[src/rtl/intersection_controller.sv]
// Actuated NS/EW intersection sequencer with min/max green, yellow and all-red clearance.
// Optional pedestrian walk phase enabled by defining INTERSECTION_PED_EN.
module intersection_controller #(
    parameter int CNT_W     = 8,
    parameter int GREEN_MIN = 8,
    parameter int GREEN_MAX = 20,
    parameter int YELLOW_T  = 3,
    parameter int ALLRED_T  = 1,
    parameter int WALK_T    = 6
) (
    input  logic       clk,
    input  logic       rst,
    input  logic       ns_req,
    input  logic       ew_req,
    input  logic       ped_req,
    output logic       ns_red,
    output logic       ns_yellow,
    output logic       ns_green,
    output logic       ew_red,
    output logic       ew_yellow,
    output logic       ew_green,
    output logic       walk,
    output logic [2:0] phase
);
    typedef enum logic [2:0] {
        ALLRED_A  = 3'd0,
        NS_GREEN  = 3'd1,
        NS_YELLOW = 3'd2,
        ALLRED_B  = 3'd3,
        EW_GREEN  = 3'd4,
        EW_YELLOW = 3'd5,
        PED_WALK  = 3'd6,
        ILLEGAL   = 3'd7
    } state_e;

    localparam logic [CNT_W-1:0] GMIN_L   = CNT_W'(GREEN_MIN - 1);
    localparam logic [CNT_W-1:0] GMAX_L   = CNT_W'(GREEN_MAX - 1);
    localparam logic [CNT_W-1:0] YELLOW_L = CNT_W'(YELLOW_T - 1);
    localparam logic [CNT_W-1:0] ALLRED_L = CNT_W'(ALLRED_T - 1);

    state_e           state_q, state_d;
    logic [CNT_W-1:0] timer_q, timer_d;
    logic             ns_pend_q, ns_pend_d;
    logic             ew_pend_q, ew_pend_d;
    logic             ped_pend_q;
    logic             in_green;

`ifdef INTERSECTION_PED_EN
    localparam logic [CNT_W-1:0] WALK_L = CNT_W'(WALK_T - 1);
    logic ped_pend_d;
    // ret_q: 0 = walk returns to NS green, 1 = walk returns to EW green
    logic ret_q, ret_d;
`else
    logic unused_ped;
    assign unused_ped = ped_req;
    assign ped_pend_q = 1'b0;
`endif

    always_comb begin
        state_d = state_q;
`ifdef INTERSECTION_PED_EN
        ret_d   = ret_q;
`endif
        case (state_q)
            ALLRED_A: if (timer_q == ALLRED_L) begin
`ifdef INTERSECTION_PED_EN
                if (ped_pend_q) begin
                    state_d = PED_WALK;
                    ret_d   = 1'b0;
                end else
`endif
                    state_d = NS_GREEN;
            end
            NS_GREEN: if ((ew_pend_q | ped_pend_q) && (timer_q >= GMIN_L) &&
                          (!ns_req || (timer_q >= GMAX_L)))
                state_d = NS_YELLOW;
            NS_YELLOW: if (timer_q == YELLOW_L) state_d = ALLRED_B;
            ALLRED_B: if (timer_q == ALLRED_L) begin
`ifdef INTERSECTION_PED_EN
                if (ped_pend_q) begin
                    state_d = PED_WALK;
                    ret_d   = 1'b1;
                end else
`endif
                    state_d = EW_GREEN;
            end
            EW_GREEN: if ((ns_pend_q | ped_pend_q) && (timer_q >= GMIN_L) &&
                          (!ew_req || (timer_q >= GMAX_L)))
                state_d = EW_YELLOW;
            EW_YELLOW: if (timer_q == YELLOW_L) state_d = ALLRED_A;
`ifdef INTERSECTION_PED_EN
            PED_WALK: if (timer_q == WALK_L) state_d = ret_q ? EW_GREEN : NS_GREEN;
`endif
            default: state_d = ALLRED_A;
        endcase
    end

    // Green timers saturate so an uncontested green can rest indefinitely.
    assign in_green = (state_q == NS_GREEN) || (state_q == EW_GREEN);

    always_comb begin
        if (state_d != state_q)
            timer_d = '0;
        else if (in_green && (timer_q >= GMAX_L))
            timer_d = timer_q;
        else
            timer_d = timer_q + CNT_W'(1);
    end

    // Entering a green clears its own request, overriding a same-edge set.
    assign ns_pend_d = (ns_pend_q | ns_req) & ~((state_d == NS_GREEN) && (state_q != NS_GREEN));
    assign ew_pend_d = (ew_pend_q | ew_req) & ~((state_d == EW_GREEN) && (state_q != EW_GREEN));
`ifdef INTERSECTION_PED_EN
    assign ped_pend_d = (ped_pend_q | ped_req) & ~((state_d == PED_WALK) && (state_q != PED_WALK));
`endif

    always_ff @(posedge clk) begin
        if (rst) begin
            state_q    <= ALLRED_A;
            timer_q    <= '0;
            ns_pend_q  <= 1'b0;
            ew_pend_q  <= 1'b0;
`ifdef INTERSECTION_PED_EN
            ped_pend_q <= 1'b0;
            ret_q      <= 1'b0;
`endif
        end else begin
            state_q    <= state_d;
            timer_q    <= timer_d;
            ns_pend_q  <= ns_pend_d;
            ew_pend_q  <= ew_pend_d;
`ifdef INTERSECTION_PED_EN
            ped_pend_q <= ped_pend_d;
            ret_q      <= ret_d;
`endif
        end
    end

    always_comb begin
        ns_red    = 1'b1;
        ns_yellow = 1'b0;
        ns_green  = 1'b0;
        ew_red    = 1'b1;
        ew_yellow = 1'b0;
        ew_green  = 1'b0;
        walk      = 1'b0;
        case (state_q)
            NS_GREEN:  begin ns_red = 1'b0; ns_green  = 1'b1; end
            NS_YELLOW: begin ns_red = 1'b0; ns_yellow = 1'b1; end
            EW_GREEN:  begin ew_red = 1'b0; ew_green  = 1'b1; end
            EW_YELLOW: begin ew_red = 1'b0; ew_yellow = 1'b1; end
`ifdef INTERSECTION_PED_EN
            PED_WALK:  walk = 1'b1;
`endif
            default: ;
        endcase
    end

    assign phase = state_q;

endmodule

[config.mk]
export PLATFORM = ihp-sg13g2
export DESIGN_NAME = intersection_controller
export DESIGN_NICKNAME = d
export VERILOG_FILES = /design/src/rtl/intersection_controller.sv
export SDC_FILE = /design/constraint.sdc
export NUM_CORES = 1
export LEC_CHECK = 0
export CELL_PAD_IN_SITES_DETAIL_PLACEMENT = 1
export CELL_PAD_IN_SITES_GLOBAL_PLACEMENT = 2
export CORE_UTILIZATION = 36
export CTS_BUF_LIST = sg13g2_buf_4
export CTS_CLUSTER_DIAMETER = 40
export DETAILED_ROUTE_END_ITERATION = 10
export DONT_BUFFER_PORTS = 1
export PLACE_DENSITY_LB_ADDON = 0.25
export SETUP_SLACK_MARGIN = 0.4
export SYNTH_ARGS = -nofsm -noshare
export SYNTH_HDL_FRONTEND = slang
export SYNTH_SLANG_ARGS = --single-unit
[constraint.sdc]
create_clock -name clk -period 1 [get_ports clk]
set_input_delay 0.2 -clock clk [delete_from_list [all_inputs] [get_ports clk]]
set_output_delay 0.2 -clock clk [all_outputs]
set_load 0.02 [all_outputs]
* Word level (Yosys, flattened, before mapping)
Cells that the tools add are included.
** Operators by class
- Add/subtract/negate cells :: 1
- Multipliers :: 0
- Divide/modulo/power cells :: 0
- $lt $le $gt $ge :: 2
- Eq/ne operators :: 11
- Shifts and indexed selects :: 0
- Mux-type cells :: 13
- Bitwise logic cells :: 6
- Reductions and logical operators :: 17
** Operators by type and width (count)
- 3-bit 2-to-1 mux :: 6
- 3-bit case mux with 6 select lines :: 1
- 3-bit equality test, second input constant :: 3
- 8-bit by 1-bit adder with 8-bit output, second input constant :: 1
- 8-bit by 2-bit equality test with 1-bit output, second input constant :: 1
- 8-bit by 3-bit greater-or-equal comparator with 1-bit output, second input constant :: 1
- 8-bit by 5-bit greater-or-equal comparator with 1-bit output, second input constant :: 1
- 8-bit logical NOT :: 1
- 1-bit logical AND :: 7
- 3-bit by 1-bit equality test with 1-bit output, second input constant :: 2
- 3-bit by 2-bit equality test with 1-bit output, second input constant :: 2
- 1-bit 2-to-1 mux :: 6
- 2-bit OR reduction :: 3
- 3-bit logical NOT :: 1
- 1-bit logical OR :: 3
- 3-bit by 1-bit inequality test with 1-bit output, second input constant :: 1
- 3-bit inequality test :: 1
- 3-bit inequality test, second input constant :: 1
- 1-bit bitwise AND :: 2
- 1-bit logical NOT :: 2
- 1-bit NOT :: 2
- 1-bit OR :: 2
** Storage, ports and cells
- Register bits after elaboration :: 13
- Bits in latches :: 0
- Memory bits (writable) :: 0
- ROM bits :: 0
- Input port bits :: 5
- Logic and storage cells :: 54
- Memories kept :: 0

* Logic depth before layout (Yosys ltp)
Gate-level depths: netlist of the first run.
- Depth in word-level cells :: 9
- Mapped depth :: 7

* Worst setup path before layout of the first run
OpenSTA, ideal clock, no wires.
- Kind :: register -> register
- Start point :: register state_q[2], in the netlist phase[2]
- End point :: register timer_q[0]
- Data arrival time :: 981 ps
- Required time :: 878 ps
- Path slack :: -103 ps
- Cell stages (with the launch flop) :: 7
- Cell sequence :: dfrbpq_1 > buf_2 > nand2_1 > nor3_1 > a21o_1 > buf_2 > nor4_1
** Between the ends
- Word-level cells in the longest chain between the ends :: 4
- Elaborated cells between the ends (all ways) :: 17
- Classes of those cells :: eq/ne (6); mux (7); reduce/logical (4)
** RTL lines
- start: declaration :: RTL line 41 : state_e state_q, state_d;
- start signal: assignment :: RTL line 128 : state_q <= state_d;
- 3-bit equality test, or another cell as far along :: RTL line 64 : case (state_q)
- 3-bit case mux with 6 select lines :: RTL line 64
- 3-bit inequality test :: RTL line 102 : if (state_d != state_q)
- 2-bit OR reduction (no source line)
- end signal: assignment :: RTL line 129 : timer_q <= timer_d;
- end: declaration :: RTL line 42 : logic [CNT_W-1:0] timer_q, timer_d;
Parallel ways exist; a longest one is shown, timed or not.
A chain may end at the register's enable or synchronous reset.

* Worst setup path after layout of the first run
- Start point :: register timer_q[5]
- End point :: register timer_q[0]
** Between the ends
- Word-level cells in the longest chain between the ends :: 7
- Elaborated cells between the ends (all ways) :: 20
- Classes of those cells :: order compare (2); eq/ne (2); mux (7); reduce/logical (9)
** RTL lines
- 8-bit by 3-bit greater-or-equal comparator with 1-bit output / 8-bit by 5-bit greater-or-equal comparator with 1-bit output (equally long branches)
- 1-bit logical AND, or another cell as far along :: RTL line 87 : EW_GREEN: if ((ns_pend_q | ped_pend_q) && (timer_q >= GMIN_L) &&
- 1-bit logical AND, on equally long branches :: RTL line 87, 74
- 3-bit 2-to-1 mux, on equally long branches :: RTL line 87, 74
- 3-bit case mux with 6 select lines :: RTL line 64
- 3-bit inequality test :: RTL line 102
- 2-bit OR reduction (no source line)
Parallel ways exist; a longest one is shown, timed or not.

==> results.md, run 1 <==
- Status: finished, violations left
- Failing checks: setup timing
- CP Capture Type: register
- Remaining antenna violation count: 0
- R2R Path Start: timer_q[5]
- Max_cap viols: 0
- Worst Hold Class: in2reg
- RSZ-0062 raised after global routing: true
- Placer Congestion: 0.452
- Layout Nets: approximately 200
- H-tree levels: 1
- Detailed Route Iter0 Violations: 72
- Register area: approximately 650 um^2
- Slew @ Worst Pin: ~0.26 ns
- Core box area: 4380 um^2
- Syn avg cell area: 14.0 um^2
- Sink Count: 13
- Leading post-synthesis cells by cell area: dfrbpq_1 (38%), nor3_1 (6.4%), o21ai_1 (6.4%)
- Share of cells above drive strength 1: roughly a third
- CTS tree: done
- Worst-Skew Late Latency: 0.18 ns
- Post-synth top area share: between 30% and 40%
- First-pass GRT wire length: ~7.4 mm
- # rows: 17
- Placed Instances: approximately 160
- Antenna cell count: 0
- Largest net degree at the start of global routing: 9
- Number of synthesis warnings: 1
- Post-synthesis mux area share: 0%
- Most used DFF post-synth: dfrbpq_1
- # IOs: 15
- Crit Path Max Fanout: 4
- Yosys top cell by area: dfrbpq_1
- Pwr dens: about 850 nW/um^2
- Antenna violations before repair: 0
- Worst Slack Setup Final: -0.225 ns
- Drt wl/cell: a little under 30 um
- CTS max path bufs: 2
- Yosys cell types: 29
- Post-Syn Instances: 121
- CP Launch Type: register
- Tcrit/Tclk final: 122%
- Min cycle time layout: approximately 1.2 ns
- CP Class: reg2reg
- Achievable frequency: between 800 and 900 MHz
- Largest family of logic cells by synthesized area: simple AND/OR/NAND/NOR gates
- Cell Area, Synth: around 1700 um^2
- P_leak: 104 nW
- Die height: around 100 um
- Simple-gate share of the synthesized area: between 30% and 40%
- Port bufs: 0
- Grt ovf: 0
- Cell Count, Final, Fillers Out: between 150 and 200
- Synth Register Bits: 13
- CTS clk-pin slew, worst paths: approximately 0.05 ns
- Final Hold Vio Count: 0
- Area delta synth->final: 55.0%
- Placed inst area: 2080 um^2
- Hold_sp: rst
- Pins Over Slew Limit: 0
- First-pass DRT Iterations: 4
- Worst Hold Endpoint: phase[2]
- WHS Path Cells: 1
- Avg Vias per Cell: 6.11
- Xor and xnor area share after synthesis: ~6.9%
- Total die area: approximately 11000 um^2
- Worst Path Required: between 1 and 1.5 ns
- Setup slack at placement: -0.137 ns
- Final Instance Area: about 2600 um^2
- Reg-to-Reg End: timer_q[0]
- Vias: 1173
- Data arrival time of the critical path: around 1.3 ns
- N_taps: 0
- Top cells by count, synth: dfrbpq_1 (13), nor3_1 (12), o21ai_1 (12)
- Worst Reg-to-Reg Cells: 6
- Footprint of the multi-input gates: 1020 um^2
- Relative slew margins: between 80% and 90%
- Register area share after synthesis: a little under two fifths
- Cell with the most instances after synthesis: dfrbpq_1
- Clock Skews: 0.00230 ns
- # DRC: 0
- Crit path launch: timer_q[5]
- Final setup vio count: 17
- Vias in the first global route: 1154
- Max-fanout violation count: 0
- Fill cell count: approximately 320
- Starting density of the core: 38.6%
- Worst R2R Setup Slack: -0.22 ns
- GR Util All Layers: approximately 6.2%
- TritonCTS buffer count: 3
- Complex-gate fraction of the synthesized area: 14.6%
- Die Wd: 104 um
- HPWL Detailed: 3.09 mm
- WL final: between 5 and 6 mm
- Worst vdd ir: slightly below 5 mV
- Root Buffer: buf_4
[power by group]
| group | switching (W) | total, W | internal, W |
|---|---|---|---|
| clock | 0.000124 | 0.000239 | 0.000114 |
| combinational | 0.000532 | 0.00111 | 0.000580 |
| sequential | 0.0000655 | 0.000872 | 0.000806 |
[cell type report]
type,count,area share [%]
clock inverters,1,0.208
inverters,6,1.59
multi-input cells,92,38.8
tie cells,14,3.88
clock buffers,3,1.66
repair buffers,63,28.8
flip-flops and latches,13,25.0
[what timing repair did]
| item | 4_1_cts | 5_1_grt |
|---|---|---|
| setup buffers | 14 | 10 |
| hold buffers | 0 | 0 |
| endpoints found under the hold margin | 0 | 0 |
| resized for setup | 28 | 16 |
| setup endpoints to repair | 22 | 22 |
| cloned | 0 | 0 |
| pin swaps | 19 | 17 |
[logic make-up (layout without fill, tap and decap cells)]
group | after synthesis | in the layout
xor gates and xnor gates | 8 | 8
DFF | 13 | 13
buffers and inverters | 14 | 73
and+or+nand+nor | 59 | 59
other | 2 | 14
AOI/OAI and AO/OA | 25 | 25
[how the worst max path moves through the flow]
stage,endpoint,cells past startpoint
finish,timer_q[0],6
global route,timer_q[0],7
CTS,timer_q[0],6
detailed placement,timer_q[7],6
global placement,timer_q[0],6
floorplan,timer_q[0],6
[worst max-delay path, stage by stage, from the launching register on]
cell      delay [ns]
dfrbpq_2        0.21
nor4_2          0.27
nand3_1         0.20
buf_1           0.12
buf_2           0.09
nor2_1          0.15
nor4_2          0.08
[stage by stage]
step | power, W | util, % | hold WS [ns] | setup TNS [ns]
floorplan | 0.00141 | - | 0.256 | 0
global placement | 0.00156 | 47.5 | 0.263 | -0.563
detailed placement | 0.00159 | 47.5 | 0.266 | -0.858
CTS | 0.00201 | 55.8 | 0.0736 | -0.574
global route | 0.00232 | 59.8 | 0.0755 | -3.24
finish | 0.00222 | 59.8 | 0.0724 | -2.16
[metal layers]
metal / share of wire, % / wire (um) / up-vias / track usage [%]
Metal2: 56 / 3090 / 562 / 17.1
Metal3: 37 / 2070 / 51 / 8.45
Metal1: - / - / 560 / -
Metal5: 0 / 0 / - / 0
Metal4: 6.7 / 373 / 0 / 0.455
[sequential cells by signal, indices dropped and copies added (netlist names)]
name / flops
phase: 3
timer_q: 8
ns_pend_q: 1
ew_pend_q: 1
[placed cells by master (no fill, tap or decap), types with 4 or more instances in the layout]
cell / instances
buf_1: 37
buf_8: 14
tiehi: 13
o21ai_1: 12
dfrbpq_2: 10
buf_2: 9
nor3_1: 8
a21oi_1: 6
nor2_1: 6
xor2_1: 6
nor3_2: 5
nand2_1: 5
buf_4: 5
nor2_2: 4
or2_1: 4
nor4_2: 4
nor2b_1: 4
inv_1: 4
and2_1: 4
Power figures use the tool's default switching activity.
==> run 2, diff against run 1 <==
--- a/config.mk
+++ b/config.mk
@@ -5,12 +5,13 @@
 export SDC_FILE = /design/constraint.sdc
 export NUM_CORES = 1
 export LEC_CHECK = 0
-export CELL_PAD_IN_SITES_DETAIL_PLACEMENT = 1
-export CELL_PAD_IN_SITES_GLOBAL_PLACEMENT = 2
-export CORE_UTILIZATION = 36
+export CELL_PAD_IN_SITES_DETAIL_PLACEMENT = 0
+export CELL_PAD_IN_SITES_GLOBAL_PLACEMENT = 1
+export CORE_AREA = 18 18 81 84
 export CTS_BUF_LIST = sg13g2_buf_4
 export CTS_CLUSTER_DIAMETER = 40
 export DETAILED_ROUTE_END_ITERATION = 10
+export DIE_AREA = 0 0 99 102
 export DONT_BUFFER_PORTS = 1
 export PLACE_DENSITY_LB_ADDON = 0.25
 export SETUP_SLACK_MARGIN = 0.4
==> run 2 against run 1 <==
The run still ends with setup timing unresolved. Via count fell by 12%. Final cell count fell by 4.2%. First-iteration DRC count rose by 90%. Register-to-register slack improved by 0.16 ns. Die area fell by 5.7%. Setup slack improved by 0.16 ns. Clock power barely moved. Sequential power fell by 0.6%. Largest cell class unchanged. Maximum frequency rose by 15%.
==> results.md, run 2 (synthesis gave the netlist of run 1 again) <==
- R2R Path Start: timer_q[2]
- Hold Buf Count CTS: 0
- N_taps: 0
- Footprint of the multi-input gates: between 900 and 1000 um^2
- HPWL Detailed: about 2.7 mm
- Seq pwr share: around 46%
- Switch Pwr: roughly 0.00058 W
- Tcrit/Tclk final: 107%
- Status: finished, violations left
- Switching Fraction: a little under a third
- Largest net degree at the start of global routing: 9
- Most common cell after layout, fill and taps aside: buf_1
- GR Util All Layers: approximately 5.5%
- CTS max path bufs: 2
- Detailed Route Iter0 Violations: about 140
- Slew @ Worst Pin: 0.167 ns
- Root Buffer: buf_4
- First-pass DRT Iterations: 4
- Pwr dens: about 750 nW/um^2
- Worst vdd ir: 5.96 mV
- Part of the power in combinational logic: around 40%
- # DRC: 0
- Layout Nets: 190
- Worst-Skew Late Latency: ~0.18 ns
- Worst Slack Setup Final: -0.0681 ns
- CTS tree: done
- CP Launch Type: register
- P_leak: 113 nW
- Hold_sp: rst
- Drt wl/cell: 20.5 um
- Clock power frac: roughly 13%
- CTS clk-pin slew, worst paths: 0.06 ns
- Clock Skews: roughly 0.007 ns
- # IOs: 15
- CP Capture Type: register
- Layout Utilization: 61.9%
- Die Wd: between 90 and 100 um
- Internal: roughly 0.0013 W
- WHS Path Cells: 1
- # rows: 17
- First-pass GRT wire length: around 6.2 mm
- Reg-to-Reg End: timer_q[1]
- RSZ-0062 raised after global routing: true
- WL final: between 3 and 4 mm
- Core box area: ~4000 um^2
- Register area: ~660 um^2
- Placed Instances: between 150 and 200
- Die height: 102 um
- Worst Path Required: ~1.1 ns
- Min cycle time layout: 1.07 ns
- Final Hold Vio Count: 0
- Max_cap viols: 0
- Worst Hold Class: in2reg
- Antenna violations before repair: 0
- Commonest cells after routing, fill and taps aside: buf_1 (38), tiehi (13), o21ai_1 (12)
- Port bufs: 0
- Fill cell count: around 220
- Antenna cell count: 0
- Vias: roughly 1000
- Worst R2R Setup Slack: -0.07 ns
- Failing checks: setup timing
- Final setup vio count: 15
- Placer Congestion: approximately 0.44
- Max FFs per register: 8
- Worst Reg-to-Reg Cells: 5
- Largest register by flop count: timer_q
- H-tree levels: 1
- TNS Setup: -0.424 ns
- Worst Hold Endpoint: phase[2]
- TritonCTS buffer count: 3
- Pins Over Slew Limit: 0
- CP Class: reg2reg
- Sink Count: 13
- Share of cells above drive strength 1: approximately a quarter
- Cell Count, Final, Fillers Out: ~180
- Remaining antenna violation count: 0
- Grt ovf: 0
- Vias in the first global route: approximately 1000
- Area delta synth->final: 46.8%
- Crit Path Max Fanout: 8
- Starting density of the core: 42.1%
- Avg Vias per Cell: between 5 and 6
- Relative slew margins: around 93%
- Max-fanout violation count: 0
- Setup slack at placement: -0.0800 ns
- Total die area: 10100 um^2
- Data arrival time of the critical path: ~1.1 ns
- Achievable frequency: around 940 MHz
[run 2: power by group through the flow]
stage / sequential [W] / combinational [W] / clock, W
6_report: 0.000867 / 0.000765 / 0.000237
5_1_grt: 0.000875 / 0.000842 / 0.000271
3_5_place_dp: 0.000866 / 0.000618 / 0
4_1_cts: 0.000865 / 0.000732 / 0.000245
2_1_floorplan: 0.000864 / 0.000541 / 0
3_3_place_gp: 0.000866 / 0.000612 / 0
[run 2: final cells by class]
class / count / area share, %
Clock buffer: 3 / 1.76
Clock inverter: 1 / 0.219
Inverter: 6 / 2.05
Multi-Input combinational cell: 92 / 40.0
Sequential cell: 13 / 26.5
Tie cell: 14 / 4.10
Timing Repair Buffer: 55 / 25.4
[run 2: layer usage]
metal / track usage, % / vias up / wire (um)
Metal5: 0 / - / 0
Metal4: 0.188 / 0 / 181
Metal3: 6.99 / 34 / 1430
Metal2: 15.7 / 453 / 2160
Metal1: - / 542 / -
[run 2: what timing repair did]
action                                  in CTS  in global routing
setup buffers                               13                  5
gates resized for setup                     26                  9
pin swaps                                   19                  9
endpoints found under the setup margin      22                 22
[run 2: through the flow]
step	hold slack (ns)	area [um^2]	power [W]
detailed placement	0.264	2040	0.00148
global placement	0.263	2040	0.00148
global route	0.0668	2480	0.00199
floorplan	0.256	1920	0.00141
finish	0.0779	2480	0.00187
CTS	0.0760	2340	0.00184
[run 2: worst max-delay path by stage]
stage                    start         end  cells after the start
global placement    timer_q[7]  timer_q[0]                      6
detailed placement  timer_q[2]  timer_q[1]                      5
floorplan           timer_q[6]  timer_q[0]                      6
CTS                 timer_q[6]  timer_q[4]                      6
finish              timer_q[2]  timer_q[1]                      5
global route        timer_q[7]  timer_q[1]                      6
[run 2: worst max-delay path, cell delays in order (launching register included)]
cell	delay (ns)
dfrbpq_2	0.22
nand2b_1	0.09
a221oi_1	0.14
o21ai_1	0.11
a21o_2	0.22
nor4_2	0.15
